--- config.mk ---
export PLATFORM = asap7
export DESIGN_NAME = coproc_lane_alu
export DESIGN_NICKNAME = d
export VERILOG_FILES = /design/src/rtl/coproc_lane_alu.sv
export SDC_FILE = /design/constraint.sdc
export NUM_CORES = 2
export LEC_CHECK = 0
export ABC_AREA = 1
export ABC_CLOCK_PERIOD_IN_PS = 850
export BUFFER_PORTS_ARGS = -buffer_cell BUFx4_ASAP7_75t_R
export CORE_ASPECT_RATIO = 1.1
export CORE_MARGIN = 0.5
export CORE_UTILIZATION = 50
export CORNER = WC
export DETAILED_ROUTE_END_ITERATION = 10
export PLACE_DENSITY_LB_ADDON = 0.05
export SYNTH_ARGS = -nofsm -noshare
export SYNTH_HDL_FRONTEND = slang
export SYNTH_SLANG_ARGS = --single-unit
--- constraint.sdc ---
# times in ps, capacitances in fF
create_clock -name clk -period 850 [get_ports clk]
set_input_delay 0 -clock clk [delete_from_list [all_inputs] [get_ports clk]]
set_output_delay 0 -clock clk [all_outputs]
set_load 10 [all_outputs]
--- src/rtl/coproc_lane_alu.sv ---
// Lane-wise streaming coprocessor: per-lane PASS/DELAY/ADD/SUB/XOR/ACC over a frame history.
// Latency 1 cycle (registered output); one frame per cycle sustained when dout_ready=1.
// Backpressure: din_ready = !dout_valid || dout_ready; a stalled result holds dout/dout_valid.
//
// Ports:
//   clk, rst (async, active-low)
//   din/din_valid/din_ready   : input frame handshake
//   mode, tap                 : operation select / history index, sampled on acceptance
//   clear                     : synchronous clear of history, accumulator and count
//   dout/dout_valid/dout_ready: registered result handshake
//   count                     : 16-bit accepted-frame counter (wraps)
// Optional build macro: COPROC_SATURATE_EN (ADD/SUB/ACC lanes saturate unsigned instead of wrapping).
// WIDTH must be a multiple of LANE_W; DEPTH must be a power of two (>= 2).

module coproc_lane_alu #(
    parameter int WIDTH  = 144,
    parameter int LANE_W = 8,
    parameter int DEPTH  = 4
) (
    input  logic                     clk,
    input  logic                     rst,
    input  logic [WIDTH-1:0]         din,
    input  logic                     din_valid,
    output logic                     din_ready,
    input  logic [2:0]               mode,
    input  logic [$clog2(DEPTH)-1:0] tap,
    input  logic                     clear,
    output logic [WIDTH-1:0]         dout,
    output logic                     dout_valid,
    input  logic                     dout_ready,
    output logic [15:0]              count
);

    localparam int LANES = WIDTH / LANE_W;

    localparam logic [2:0] MODE_PASS  = 3'd0;
    localparam logic [2:0] MODE_DELAY = 3'd1;
    localparam logic [2:0] MODE_ADD   = 3'd2;
    localparam logic [2:0] MODE_SUB   = 3'd3;
    localparam logic [2:0] MODE_XOR   = 3'd4;
    localparam logic [2:0] MODE_ACC   = 3'd5;

    // State
    logic [WIDTH-1:0] r_hist [DEPTH];
    logic [WIDTH-1:0] r_acc;
    logic [WIDTH-1:0] r_dout;
    logic             r_dout_valid;
    logic [15:0]      r_count;

    // Combinational
    logic             w_accept;
    logic [WIDTH-1:0] w_h0;
    logic [WIDTH-1:0] w_tap_val;
    logic [WIDTH-1:0] w_acc;
    logic [WIDTH-1:0] w_sum;
    logic [WIDTH-1:0] w_diff;
    logic [WIDTH-1:0] w_acc_next;
    logic [WIDTH-1:0] w_result;

    // Per-lane unsigned add; carries never leave the lane.
    function automatic logic [LANE_W-1:0] lane_add(input logic [LANE_W-1:0] a,
                                                   input logic [LANE_W-1:0] b);
`ifdef COPROC_SATURATE_EN
        logic [LANE_W:0] s;
        s = {1'b0, a} + {1'b0, b};
        return s[LANE_W] ? {LANE_W{1'b1}} : s[LANE_W-1:0];
`else
        return a + b;
`endif
    endfunction

    // Per-lane unsigned subtract; borrows never leave the lane.
    function automatic logic [LANE_W-1:0] lane_sub(input logic [LANE_W-1:0] a,
                                                   input logic [LANE_W-1:0] b);
`ifdef COPROC_SATURATE_EN
        logic [LANE_W:0] d;
        d = {1'b0, a} - {1'b0, b};
        return d[LANE_W] ? {LANE_W{1'b0}} : d[LANE_W-1:0];
`else
        return a - b;
`endif
    endfunction

    assign din_ready  = !r_dout_valid || dout_ready;
    assign w_accept   = din_valid && din_ready;
    assign dout       = r_dout;
    assign dout_valid = r_dout_valid;
    assign count      = r_count;

    // A clear coinciding with an accept makes the frame see zeroed history and
    // accumulator, so the operands are masked here rather than in the registers.
    assign w_h0      = clear ? '0 : r_hist[0];
    assign w_tap_val = clear ? '0 : r_hist[tap];
    assign w_acc     = clear ? '0 : r_acc;

    always_comb begin
        w_sum      = '0;
        w_diff     = '0;
        w_acc_next = '0;
        for (int l = 0; l < LANES; l++) begin
            w_sum[l*LANE_W +: LANE_W]      = lane_add(din[l*LANE_W +: LANE_W], w_h0[l*LANE_W +: LANE_W]);
            w_diff[l*LANE_W +: LANE_W]     = lane_sub(din[l*LANE_W +: LANE_W], w_h0[l*LANE_W +: LANE_W]);
            w_acc_next[l*LANE_W +: LANE_W] = lane_add(w_acc[l*LANE_W +: LANE_W], din[l*LANE_W +: LANE_W]);
        end
    end

    // Reserved modes 6 and 7 fall through to PASS.
    always_comb begin
        w_result = din;
        case (mode)
            MODE_PASS:  w_result = din;
            MODE_DELAY: w_result = w_tap_val;
            MODE_ADD:   w_result = w_sum;
            MODE_SUB:   w_result = w_diff;
            MODE_XOR:   w_result = din ^ w_h0;
            MODE_ACC:   w_result = w_acc_next;
            default:    w_result = din;
        endcase
    end

    // Single-stage output register: load on accept, drop valid when drained.
    // Clear deliberately leaves the output untouched.
    always_ff @(posedge clk or negedge rst) begin
        if (!rst) begin
            r_dout       <= '0;
            r_dout_valid <= 1'b0;
        end else if (w_accept) begin
            r_dout       <= w_result;
            r_dout_valid <= 1'b1;
        end else if (dout_ready) begin
            r_dout_valid <= 1'b0;
        end
    end

    // History shift register; hist[0] is the most recent previously accepted frame.
    always_ff @(posedge clk or negedge rst) begin
        if (!rst) begin
            for (int k = 0; k < DEPTH; k++) begin
                r_hist[k] <= '0;
            end
        end else if (w_accept) begin
            for (int k = DEPTH - 1; k > 0; k--) begin
                r_hist[k] <= clear ? '0 : r_hist[k-1];
            end
            r_hist[0] <= din;
        end else if (clear) begin
            for (int k = 0; k < DEPTH; k++) begin
                r_hist[k] <= '0;
            end
        end
    end

    // Accumulator moves only on ACC-mode accepts; otherwise only clear touches it.
    always_ff @(posedge clk or negedge rst) begin
        if (!rst) begin
            r_acc <= '0;
        end else if (w_accept && (mode == MODE_ACC)) begin
            r_acc <= w_acc_next;
        end else if (clear) begin
            r_acc <= '0;
        end
    end

    // Accepted-frame counter, wraps naturally at 16 bits.
    always_ff @(posedge clk or negedge rst) begin
        if (!rst) begin
            r_count <= '0;
        end else if (w_accept) begin
            r_count <= (clear ? 16'd0 : r_count) + 16'd1;
        end else if (clear) begin
            r_count <= '0;
        end
    end

endmodule

--- asap7_excerpts/config.mk ---
# Some lines of asap7/config.mk
# The design's config.mk overrides what is set with ?=.
export DONT_USE_CELLS          = *x1p*_ASAP7* *xp*_ASAP7*
export DONT_USE_CELLS          += SDF* ICG*
export IO_PLACER_H             ?= M4
export IO_PLACER_V             ?= M5
export MIN_ROUTING_LAYER       ?= M2
export MIN_CLK_ROUTING_LAYER   ?= M4
export MAX_ROUTING_LAYER       ?= M7
--- asap7_excerpts/tech.lef ---
# Some lines of asap7/lef/asap7_tech_1x_201209.lef
LAYER M1
  TYPE ROUTING ;
  DIRECTION VERTICAL ;
  PITCH 0.036 ;
  WIDTH 0.018 ;
END M1
LAYER M2
  TYPE ROUTING ;
  DIRECTION HORIZONTAL ;
  WIDTH 0.018 ;
  PITCH 0.045 0.036 ;
END M2
LAYER M3
  TYPE ROUTING ;
  DIRECTION VERTICAL ;
  PITCH 0.036 ;
  WIDTH 0.018 ;
END M3
LAYER M4
  TYPE ROUTING ;
  DIRECTION HORIZONTAL ;
  PITCH 0.048 ;
  WIDTH 0.024 ;
END M4
LAYER M5
  TYPE ROUTING ;
  DIRECTION VERTICAL ;
  PITCH 0.048 ;
  WIDTH 0.024 ;
END M5
LAYER M6
  TYPE ROUTING ;
  DIRECTION HORIZONTAL ;
  PITCH 0.064 ;
  WIDTH 0.032 ;
END M6
LAYER M7
  TYPE ROUTING ;
  DIRECTION VERTICAL ;
  PITCH 0.064 ;
  WIDTH 0.032 ;
  TYPE ROUTING ;
  DIRECTION VERTICAL ;
END M7
# Some lines of asap7/lef/asap7sc7p5t_28_R_1x_220121a.lef
SITE asap7sc7p5t
  CLASS CORE ;
  SIZE 0.054 BY 0.270 ;
END asap7sc7p5t
--- asap7_excerpts/setRC.tcl ---
# Some lines of asap7/setRC.tcl
# kohm/um and fF/um, for estimates until the routed wires are extracted.
set_layer_rc -layer M2 -resistance 4.62311E-02 -capacitance 1.84542E-01
set_layer_rc -layer M3 -resistance 3.63251E-02 -capacitance 1.53955E-01
set_layer_rc -layer M4 -resistance 2.03083E-02 -capacitance 1.89434E-01
set_layer_rc -layer M5 -resistance 1.93005E-02 -capacitance 1.71593E-01
set_layer_rc -layer M6 -resistance 1.18619E-02 -capacitance 1.76146E-01
set_layer_rc -layer M7 -resistance 1.25311E-02 -capacitance 1.47030E-01
set_wire_rc -signal -resistance 3.23151E-02 -capacitance 1.73323E-01
set_wire_rc -clock -resistance 5.13971E-02 -capacitance 1.44549E-01
--- asap7_excerpts/cells.lib ---
/* Excerpt of the cell library that the flow read, with its values unchanged. Cells: for some kinds
   of gate, the type with the most total area after synthesis. Some cells of the worst setup path
   after synthesis are included. Some of that path's arcs have their delay table, with only the
   index points near the path's slews and loads. Where several tables fit an arc's edges, the
   slowest sets its delay; tables that set no delay on this path are left out. Units and nominal
   conditions, the same in each file, are given once. Other cells, attributes and tables are
   omitted. */
/* asap7/lib/NLDM/asap7sc7p5t_AO_RVT_SS_nldm_211120.lib.gz */
library (asap7sc7p5t_AO_RVT_SS_nldm_211120) {
  delay_model : table_lookup;
  capacitive_load_unit (1,ff);
  leakage_power_unit : "1pW";
  time_unit : "1ps";
  voltage_unit : "1V";
  input_threshold_pct_fall : 50;
  input_threshold_pct_rise : 50;
  nom_temperature : 100;
  nom_voltage : 0.63;
  output_threshold_pct_fall : 50;
  output_threshold_pct_rise : 50;
  slew_lower_threshold_pct_fall : 10;
  slew_lower_threshold_pct_rise : 10;
  slew_upper_threshold_pct_fall : 90;
  slew_upper_threshold_pct_rise : 90;
  operating_conditions (PVT_0P63V_100C) {
    process : 1;
    temperature : 100;
    voltage : 0.63;
  }
  lu_table_template (delay_template_7x7_x1) {
    variable_1 : input_net_transition;
    variable_2 : total_output_net_capacitance;
  }
  cell (AO21x1_ASAP7_75t_R) {
    area : 0.08748;
    leakage_power () {
      value : 1595.57;
    }
    pin (Y) {
      direction : output;
      function : "(A1 * A2) + (B)";
      max_capacitance : 46.08;
    }
    pin (A1) {
      direction : input;
      capacitance : 0.514506;
    }
    pin (A2) {
      direction : input;
      capacitance : 0.528252;
    }
    pin (B) {
      direction : input;
      capacitance : 0.529141;
    }
  }
  cell (AOI22x1_ASAP7_75t_R) {
    area : 0.1458;
    pin (Y) {
      direction : output;
      function : "(!A1 * !B1) + (!A1 * !B2) + (!A2 * !B1) + (!A2 * !B2)";
      max_capacitance : 46.08;
      timing () {
        related_pin : "B2";
        timing_sense : negative_unate;
        timing_type : combinational;
        when : "(!A1 * A2 * B1)";
        cell_rise (delay_template_7x7_x1) {
          index_1 ("20, 40");
          index_2 ("0.72, 1.44");
          values ( \
            "21.4683, 26.244", \
            "25.736, 31.018" \
          );
        }
      }
    }
    pin (A1) {
      direction : input;
      capacitance : 0.987656;
    }
    pin (A2) {
      direction : input;
      capacitance : 1.12209;
    }
    pin (B1) {
      direction : input;
      capacitance : 0.901128;
    }
    pin (B2) {
      direction : input;
      capacitance : 1.03835;
    }
  }
}
/* asap7/lib/NLDM/asap7sc7p5t_INVBUF_RVT_SS_nldm_220122.lib.gz */
library (asap7sc7p5t_INVBUF_RVT_SS_nldm_211120) {
  cell (BUFx2_ASAP7_75t_R) {
    area : 0.0729;
    leakage_power () {
      value : 1885.9;
    }
    pin (Y) {
      direction : output;
      function : "A";
      max_capacitance : 92.16;
    }
    pin (A) {
      direction : input;
      capacitance : 0.5065;
    }
  }
  cell (INVx1_ASAP7_75t_R) {
    area : 0.04374;
    leakage_power () {
      value : 707.158;
    }
    pin (Y) {
      direction : output;
      function : "!A";
      max_capacitance : 46.08;
    }
    pin (A) {
      direction : input;
      capacitance : 0.578766;
    }
  }
}
/* asap7/lib/NLDM/asap7sc7p5t_OA_RVT_SS_nldm_211120.lib.gz */
library (asap7sc7p5t_OA_RVT_SS_nldm_211120) {
  lu_table_template (delay_template_7x7_x1) {
    variable_1 : input_net_transition;
    variable_2 : total_output_net_capacitance;
  }
  cell (OA21x2_ASAP7_75t_R) {
    area : 0.10206;
    pin (Y) {
      direction : output;
      function : "(A1 * B) + (A2 * B)";
      max_capacitance : 92.16;
      timing () {
        related_pin : "A1";
        timing_sense : positive_unate;
        timing_type : combinational;
        cell_fall (delay_template_7x7_x1) {
          index_1 ("40, 80");
          index_2 ("1.44, 2.88");
          values ( \
            "44.634, 49.9064", \
            "52.34, 57.9114" \
          );
        }
      }
    }
    pin (A1) {
      direction : input;
      capacitance : 0.513005;
    }
    pin (A2) {
      direction : input;
      capacitance : 0.542924;
    }
    pin (B) {
      direction : input;
      capacitance : 0.531608;
    }
  }
}
/* asap7/lib/NLDM/asap7sc7p5t_SEQ_RVT_SS_nldm_220123.lib */
library (asap7sc7p5t_SEQ_RVT_SS_nldm_220123) {
  cell (DFFASRHQNx1_ASAP7_75t_R) {
    area : 0.37908;
    leakage_power () {
      value : 4004.39;
    }
    pin (QN) {
      direction : output;
      function : "IQN";
      max_capacitance : 46.08;
    }
    pin (CLK) {
      direction : input;
      capacitance : 0.433982;
    }
    pin (D) {
      direction : input;
      capacitance : 0.527811;
    }
    pin (RESETN) {
      direction : input;
      capacitance : 0.704025;
    }
    pin (SETN) {
      direction : input;
      capacitance : 1.02641;
    }
    ff (IQN,IQNN) {
      clear : "!SETN";
      clocked_on : "CLK";
      next_state : "!D";
      preset : "!RESETN";
    }
  }
}
/* asap7/lib/NLDM/asap7sc7p5t_SIMPLE_RVT_SS_nldm_211120.lib.gz */
library (asap7sc7p5t_SIMPLE_RVT_SS_nldm_211120) {
  lu_table_template (delay_template_7x7_x1) {
    variable_1 : input_net_transition;
    variable_2 : total_output_net_capacitance;
  }
  cell (FAx1_ASAP7_75t_R) {
    area : 0.20412;
    pin (CON) {
      direction : output;
      function : "(!A * !B) + (!A * !CI) + (!B * !CI)";
      max_capacitance : 46.08;
      timing () {
        related_pin : "CI";
        timing_sense : negative_unate;
        timing_type : combinational;
        when : "(!A * B)";
        cell_rise (delay_template_7x7_x1) {
          index_1 ("10, 20, 40");
          index_2 ("1.44, 2.88");
          values ( \
            "38.8267, 57.3897", \
            "41.5366, 60.1928", \
            "47.5405, 66.3862" \
          );
        }
      }
    }
    pin (SN) {
      direction : output;
      function : "(A * B * !CI) + (A * !B * CI) + (!A * B * CI) + (!A * !B * !CI)";
      max_capacitance : 46.08;
    }
    pin (A) {
      direction : input;
      capacitance : 1.68142;
    }
    pin (B) {
      direction : input;
      capacitance : 1.83977;
    }
    pin (CI) {
      direction : input;
      capacitance : 1.3961;
    }
  }
  cell (NOR2x1_ASAP7_75t_R) {
    area : 0.08748;
    leakage_power () {
      value : 1352.53;
    }
    pin (Y) {
      direction : output;
      function : "(!A * !B)";
      max_capacitance : 46.08;
    }
    pin (A) {
      direction : input;
      capacitance : 0.940205;
    }
    pin (B) {
      direction : input;
      capacitance : 0.955654;
    }
  }
  cell (OR2x2_ASAP7_75t_R) {
    area : 0.08748;
    pin (Y) {
      direction : output;
      function : "(A) + (B)";
      max_capacitance : 92.16;
      timing () {
        related_pin : "A";
        timing_sense : positive_unate;
        timing_type : combinational;
        cell_fall (delay_template_7x7_x1) {
          index_1 ("20, 40");
          index_2 ("1.44, 2.88, 5.76");
          values ( \
            "39.4118, 44.6492, 53.2617", \
            "44.2834, 49.4875, 58.1488" \
          );
        }
      }
    }
    pin (A) {
      direction : input;
      capacitance : 0.473034;
    }
    pin (B) {
      direction : input;
      capacitance : 0.486821;
    }
  }
}
; ---- Yosys cells after proc, flatten, opt, wreduce, memory -nomap -nowiden
; Cells that the tools add are included.
[classes]
n_addsub = 55
n_mul = 0
n_div = 0
magnitude_cmp = 1
n_eq_ne = 5
n_shift = 0
n_mux = 16
bitwise_logic = 2
reduce_logical = 6
[op_table]
columns = operator, count
row1 = $mux 144, 8
row2 = $mux 576, 2
row3 = $pmux 144 s5, 1
row4 = $add 8x8->8, 36
row5 = $bmux 144 s2, 1
row6 = $sub 8x8->8, 18
row7 = $xor 144x144->144, 1
row8 = $mux 16, 2
row9 = $add 16x1->16 const B, 1
row10 = $eq 3x2->1 const B, 2
row11 = $eq 3x3->1 const B, 2
row12 = $reduce_bool 2->1, 2
row13 = $eq 3x1->1 const B, 1
row14 = $ge 3x3->1 const B, 1
row15 = $not 2->3, 1
row16 = $logic_and 1x1->1, 2
row17 = $mux 1, 2
row18 = $logic_not 1->1, 1
row19 = $logic_or 1x1->1, 1
[word_totals]
ff_bits = 881
latch_bits = 0
ramBits = 0
mem_bits_ro = 0
in_bits = 154
out_inout_bits = 162
n_memories = 0

; ---- Depth between registers and ports, before layout
[logic_depth]
ltp_word = 6
depth_mapped = 20

; ---- Least setup slack after synthesis
; OpenSTA, ideal clock, no wires.
[synth_path]
path_type = input -> register
start = input clear
end = register r_dout[141] (netlist: dout[141])
setup_time_ps = 39.6
arrival_ps = 768.7
path_slack_ps = 41.6
cell_stages = 17
n_path_buf = 8
path_cell_list = BUFx6f BUFx12f BUFx6f BUFx6f BUFx3 BUFx3 BUFx2 OR2x2 BUFx2 FAx1 MAJx2 AOI21x1 FAx1 FAx1 OA21x2 OA211x2 AOI22x1
[synth_between]
elab_chain_len = 3
elab_cells_between_ends = 8
[synth_lines]
columns = item, line_no
row1 = start: declaration, 27  ; input logic clear,
row2 = "$mux 144, on equally long branches", n/a
row3 = "$add 8x8->8, or another cell as far along", 68  ; return a + b;
row4 = $pmux 144 s5 *, 110  ; case (mode)
row5 = end signal: assignment, 128  ; r_dout <= w_result;
row6 = end: declaration, 46  ; logic [WIDTH-1:0] r_dout;
; Mark *: on every way between the ends. The rest lies on a longest branch, timed or not.
; A chain may end at the register's enable or synchronous reset.

; ---- Worst setup path after layout
[layout_path]
start = register r_hist[528] in the netlist's numbering
end = register r_dout[102] (netlist: dout[102])
[layout_between]
elab_chain_len = 3
elab_cells_between_ends = 4
[layout_lines]
columns = item, line_no
row1 = start: declaration, 44  ; logic [WIDTH-1:0] r_hist [DEPTH];
row2 = start signal: indexed assignment, 143  ; r_hist[k] <= clear ? '0 : r_hist[k-1];
row3 = $mux 144 *, 92  ; assign w_h0 = clear ? '0 : r_hist[0];
row4 = $sub 8x8->8 or $add 8x8->8 (tied branches), "80, 68"
row5 = $pmux 144 s5 *, 110
; Marked as above.

; ---- Cells and area after synthesis, for the excerpt's cell types
[synth_cells_by_type]
columns = cell, count, area_um2
row1 = DFFASRHQNx1, 881, 333.969
row2 = AO21x1, 1218, 106.551
row3 = BUFx2, 937, 68.307
row4 = NOR2x1, 706, 61.761
row5 = INVx1, 1058, 46.277
row6 = FAx1, 105, 21.433
row7 = AOI22x1, 108, 15.746
row8 = OA21x2, 101, 10.308
row9 = OR2x2, 61, 5.336
row10 = other types (33), 2619, 289.559
row11 = all cells, 7794, 959.247

; ---- Slew, load and delay along the worst setup path after synthesis
; OpenSTA, ideal clock, no wires.
[synth_path_start]
path_type = input -> register
port_arrival_ps = 0.0
[synth_path_arcs]
columns = cell, arc, edge_in_out, input_slew_ps, load_fF, arc_delay_ps, out_arrival_ps
row1 = BUFx6f, A to Y, fall to fall, 0.0, 4.99, 24.1, 24.1
row2 = BUFx12f, A to Y, fall to fall, 15.7, 14.42, 32.5, 56.6
row3 = BUFx6f, A to Y, fall to fall, 20.5, 10.03, 36.6, 93.1
row4 = BUFx6f, A to Y, fall to fall, 24.0, 8.69, 36.4, 129.6
row5 = BUFx3, A to Y, fall to fall, 21.9, 6.96, 41.9, 171.4
row6 = BUFx3, A to Y, fall to fall, 30.3, 7.94, 46.5, 217.9
row7 = BUFx2, A to Y, fall to fall, 33.5, 4.73, 47.4, 265.4
row8 = OR2x2, A to Y, fall to fall, 30.8, 0.51, 38.7, 304.0
row9 = BUFx2, A to Y, fall to fall, 13.2, 2.34, 33.4, 337.4
row10 = FAx1, CI to CON, fall to rise, 19.2, 2.88, 59.9, 397.3
row11 = MAJx2, B to Y, rise to rise, 113.2, 0.89, 61.6, 458.9
row12 = AOI21x1, A2 to Y, rise to fall, 19.0, 1.84, 19.5, 478.4
row13 = FAx1, B to CON, fall to rise, 29.7, 2.42, 60.5, 538.9
row14 = FAx1, B to SN, rise to fall, 99.6, 1.53, 109.4, 648.4
row15 = OA21x2, A1 to Y, fall to fall, 67.2, 0.36, 45.8, 694.1
row16 = OA211x2, B to Y, fall to fall, 14.0, 1.04, 53.9, 748.0
row17 = AOI22x1, B2 to Y, fall to rise, 22.5, 0.53, 20.7, 768.7
[synth_path_end]
arrival_ps = 768.7
t_required_ps = 810.4
path_slack_ps = 41.6

==> impl_results.md <==
* Die Wd at 42.8 um
* Worst reg2reg path depth at 16
* TritonCTS clock tree: built
* Yosys cell types at 42
* Worst skew pair latency at 135 ps
* Critical hold path startpoint: din[9]
* Worst r2r dst: dout[102]$_DFFE_PN0P_
* Total number of vias at 77526
* Final Hold Fails at 0
* Status: finished clean
* CTS root buf: BUFx16f
* RSZ-0062 raised after global routing: no
* Synth Register Bits at 881
* Post-Syn Area at 959 um2
* Max Buffers Root-to-Sink at 3
* Initial Utilization at 50.4%
* First-pass GRT wire length at 42.4 mm
* Inst Count DP at 8594
* Fin Clk Skew at 14.4 ps
* Slew of the pin with the lowest slew margin at 280 ps
* Sink Count at 881
* FFs w/ async S/R, synth at 100%
* Critical path type: flip-flop to flip-flop
* Hold Crit Depth at 5
* Initial DRC count at 2021
* Die ar. at 2010 um2
* Final Slew Violations at 0
* DR vias/cell at 8.35
* M4 GRT Util at 6.50%
* Finish-stage setup viols at 0
* Relative slew slack at 12.5%
* Inserted Clock Buffers at 54
* Chip height at 46.9 um
* Peak Freq at 1400 MHz
* Nets at 9074
* Final period util at 84.3%
* Maximum vdd drop at 1.96 mV
* Largest net degree at the start of global routing at 112
* Routed WL per cell at 3.17 um
* Worst setup EP type: flip-flop
* Startpoint type of the worst setup path: flip-flop
* Vias in the first global route at 66581
* Worst r2r src: r_hist[528]$_DFFE_PN0P_
* Ports at 316
* DRC Markers at 0
* Port Buffers at 315
* Worst Path Arrival at 813 ps
* Tmin final at 717 ps
* GRT Total Usage at 17.1%
* Final cell count without fillers at 9283
* Synth Instances at 7794
* GR Layer Usage M3 at 33.3%
* Main synth FF type: DFFASRHQNx1
* Most frequent cells in the layout: 1217 x AO21x1, 1048 x INVx1, 881 x DFFASRHQNx1, 881 x TIEHIx1, 706 x NOR2x1
* Detailed Routing Iterations Pass 1 at 5
* Worst hold endpoint: r_acc[9]$_DFF_PN0_
* R2r setup slk at 133 ps
* CP required at 946 ps
* Area delta synth->final at 10.5%
* YS warnings at 1
* Static Leak at 10.3 uW
* M2 Use GR at 42.7%
* Grt ovf at 0
* Mean post-synth cell area at 0.123 um2
* Clock transition at the registers of the reported paths at 23 ps
* Rows at 169
* Core area at 1900 um2
* Worst hold-check path type: input port to flip-flop
* RePlAce Congestion at 0.595
* Diode count at 0
* Gr busiest metal: M2
* Dpl hpwl at 19.4 mm
* Final TNS setup at 0 ps
* Residual antenna-violating net count after detailed routing at 0
* DRT Wirelength at 29.4 mm
* CP Max Fanout at 4
* Maxcap violations at 0
* H-tree Lvls at 2
* Share of post-route cells with drive strength above 1 at 21.7%
* Power per cell area at 2660 nW/um2
* Sequential fraction of the synthesis area at 34.8%
* Most common cell after layout, fill and taps aside: AO21x1
-- kinds of logic (layout without fill, tap and decap cells) --
| family | Yosys count | in the layout | share of synthesized area, % |
|---|---|---|---|
| compound gates | 2534 | 2534 | 27.4 |
| buf+inv | 2064 | 2250 | 12.7 |
| simple gates | 1938 | 1938 | 18.4 |
| flops | 881 | 881 | 34.8 |
| xor+xnor | 245 | 245 | 4.10 |
| fa+ha+maj | 131 | 131 | 2.59 |
| other cells | 1 | 881 | 0.00456 |
-- worst max-delay path by stage --
stage,from,to,slack (ps)
5_1_grt,r_hist[512]$_DFFE_PN0P_,dout[86]$_DFFE_PN0P_,102
4_1_cts,r_hist[512]$_DFFE_PN0P_,dout[86]$_DFFE_PN0P_,142
2_1_floorplan,clear,dout[141]$_DFFE_PN0P_,42
3_3_place_gp,mode[2],dout[54]$_DFFE_PN0P_,99
3_5_place_dp,clear,dout[138]$_DFFE_PN0P_,95
6_report,r_hist[528]$_DFFE_PN0P_,dout[102]$_DFFE_PN0P_,133
-- final cells by class --
class | count | area, um2
clock buffer | 87 | 29.2
clock inverter | 14 | 1.21
fill | 10556 | 842
inverter | 1059 | 46.7
multi-input combinational | 4848 | 503
sequential | 881 | 334
tap | 423 | 12.3
tie | 881 | 38.5
timing repair buffer | 1090 | 95.2
-- synthesized netlist by cell type, drive strengths merged, types with 5 or more instances --
| master | count | share of area [%] |
|---|---|---|
| AO21 | 1220 | 11 |
| INV | 1059 | 4.8 |
| BUF | 1005 | 7.9 |
| DFFASRHQN | 881 | 35 |
| NOR2 | 715 | 6.6 |
| NAND2 | 460 | 4.2 |
| AO32 | 420 | 5.1 |
| AOI21 | 329 | 4.0 |
| OAI21 | 254 | 3.1 |
| AND3 | 251 | 2.3 |
| XOR2 | 211 | 3.5 |
| AND2 | 198 | 1.8 |
| OR3 | 125 | 1.1 |
| AOI22 | 108 | 1.6 |
| FA | 105 | 2.2 |
| OA21 | 101 | 1.1 |
| OA211 | 72 | 0.88 |
| OR2 | 61 | 0.56 |
| AND5 | 46 | 0.56 |
| XNOR2 | 34 | 0.57 |
| NAND3 | 32 | 0.54 |
| NOR3 | 30 | 0.50 |
| MAJ | 26 | 0.36 |
| AND4 | 19 | 0.20 |
| OAI22 | 12 | 0.18 |
| AO221 | 6 | 0.091 |
| AO22 | 6 | 0.082 |
| OA22 | 5 | 0.076 |
-- critical path: stages (launching register included) --
cell	delay, ps
DFFASRHQNx1	107
NOR2x1	46
AND2x2	46
NAND2x1	21
OAI21x1	28
XOR2x2	56
NOR2x1	18
AO21x1	43
FAx1	74
INVx1	41
FAx1	38
INVx1	31
NAND2x1	31
AOI21x1	24
AOI21x1	24
OAI21x1	25
AOI22x1	24
-- where the power goes --
group | internal, uW | switching, uW
logic | 397 | 658
clock network | 606 | 371
registers | 714 | 62.7
-- state kept, by name, summed over array words and instances, names as in the netlist --
signal	count
count	16
r_hist	576
r_acc	144
dout	144
dout_valid	1
-- metal layers --
| metal | vias up | wire, um |
|---|---|---|
| M6 | 2 | 13 |
| M5 | 8 | 434 |
| M4 | 432 | 4680 |
| M7 | - | 0 |
| M2 | 43972 | 10500 |
| M3 | 6566 | 13800 |
| M1 | 26546 | - |
-- what timing repair did --
item | 4_1_cts | 5_1_grt
setup buffers | 0 | 0
hold endpoints to repair | 832 | 0
hold buffers | 588 | 0
-- metrics by stage --
stage          area [um2]  util (%)  power, uW  setup slack (ps)  hold WS (ps)
2_1_floorplan         998         -       1600              41.6         -28.2
3_3_place_gp          987      51.9       1790              98.8          14.1
3_5_place_dp          987      51.9       1800              94.7          13.8
4_1_cts              1060      55.7       2810               142         0.116
5_1_grt              1060      55.7       2900               102          5.10
6_report             1060      55.7       2820               133          16.9
(Power assumes the default switching activity.)
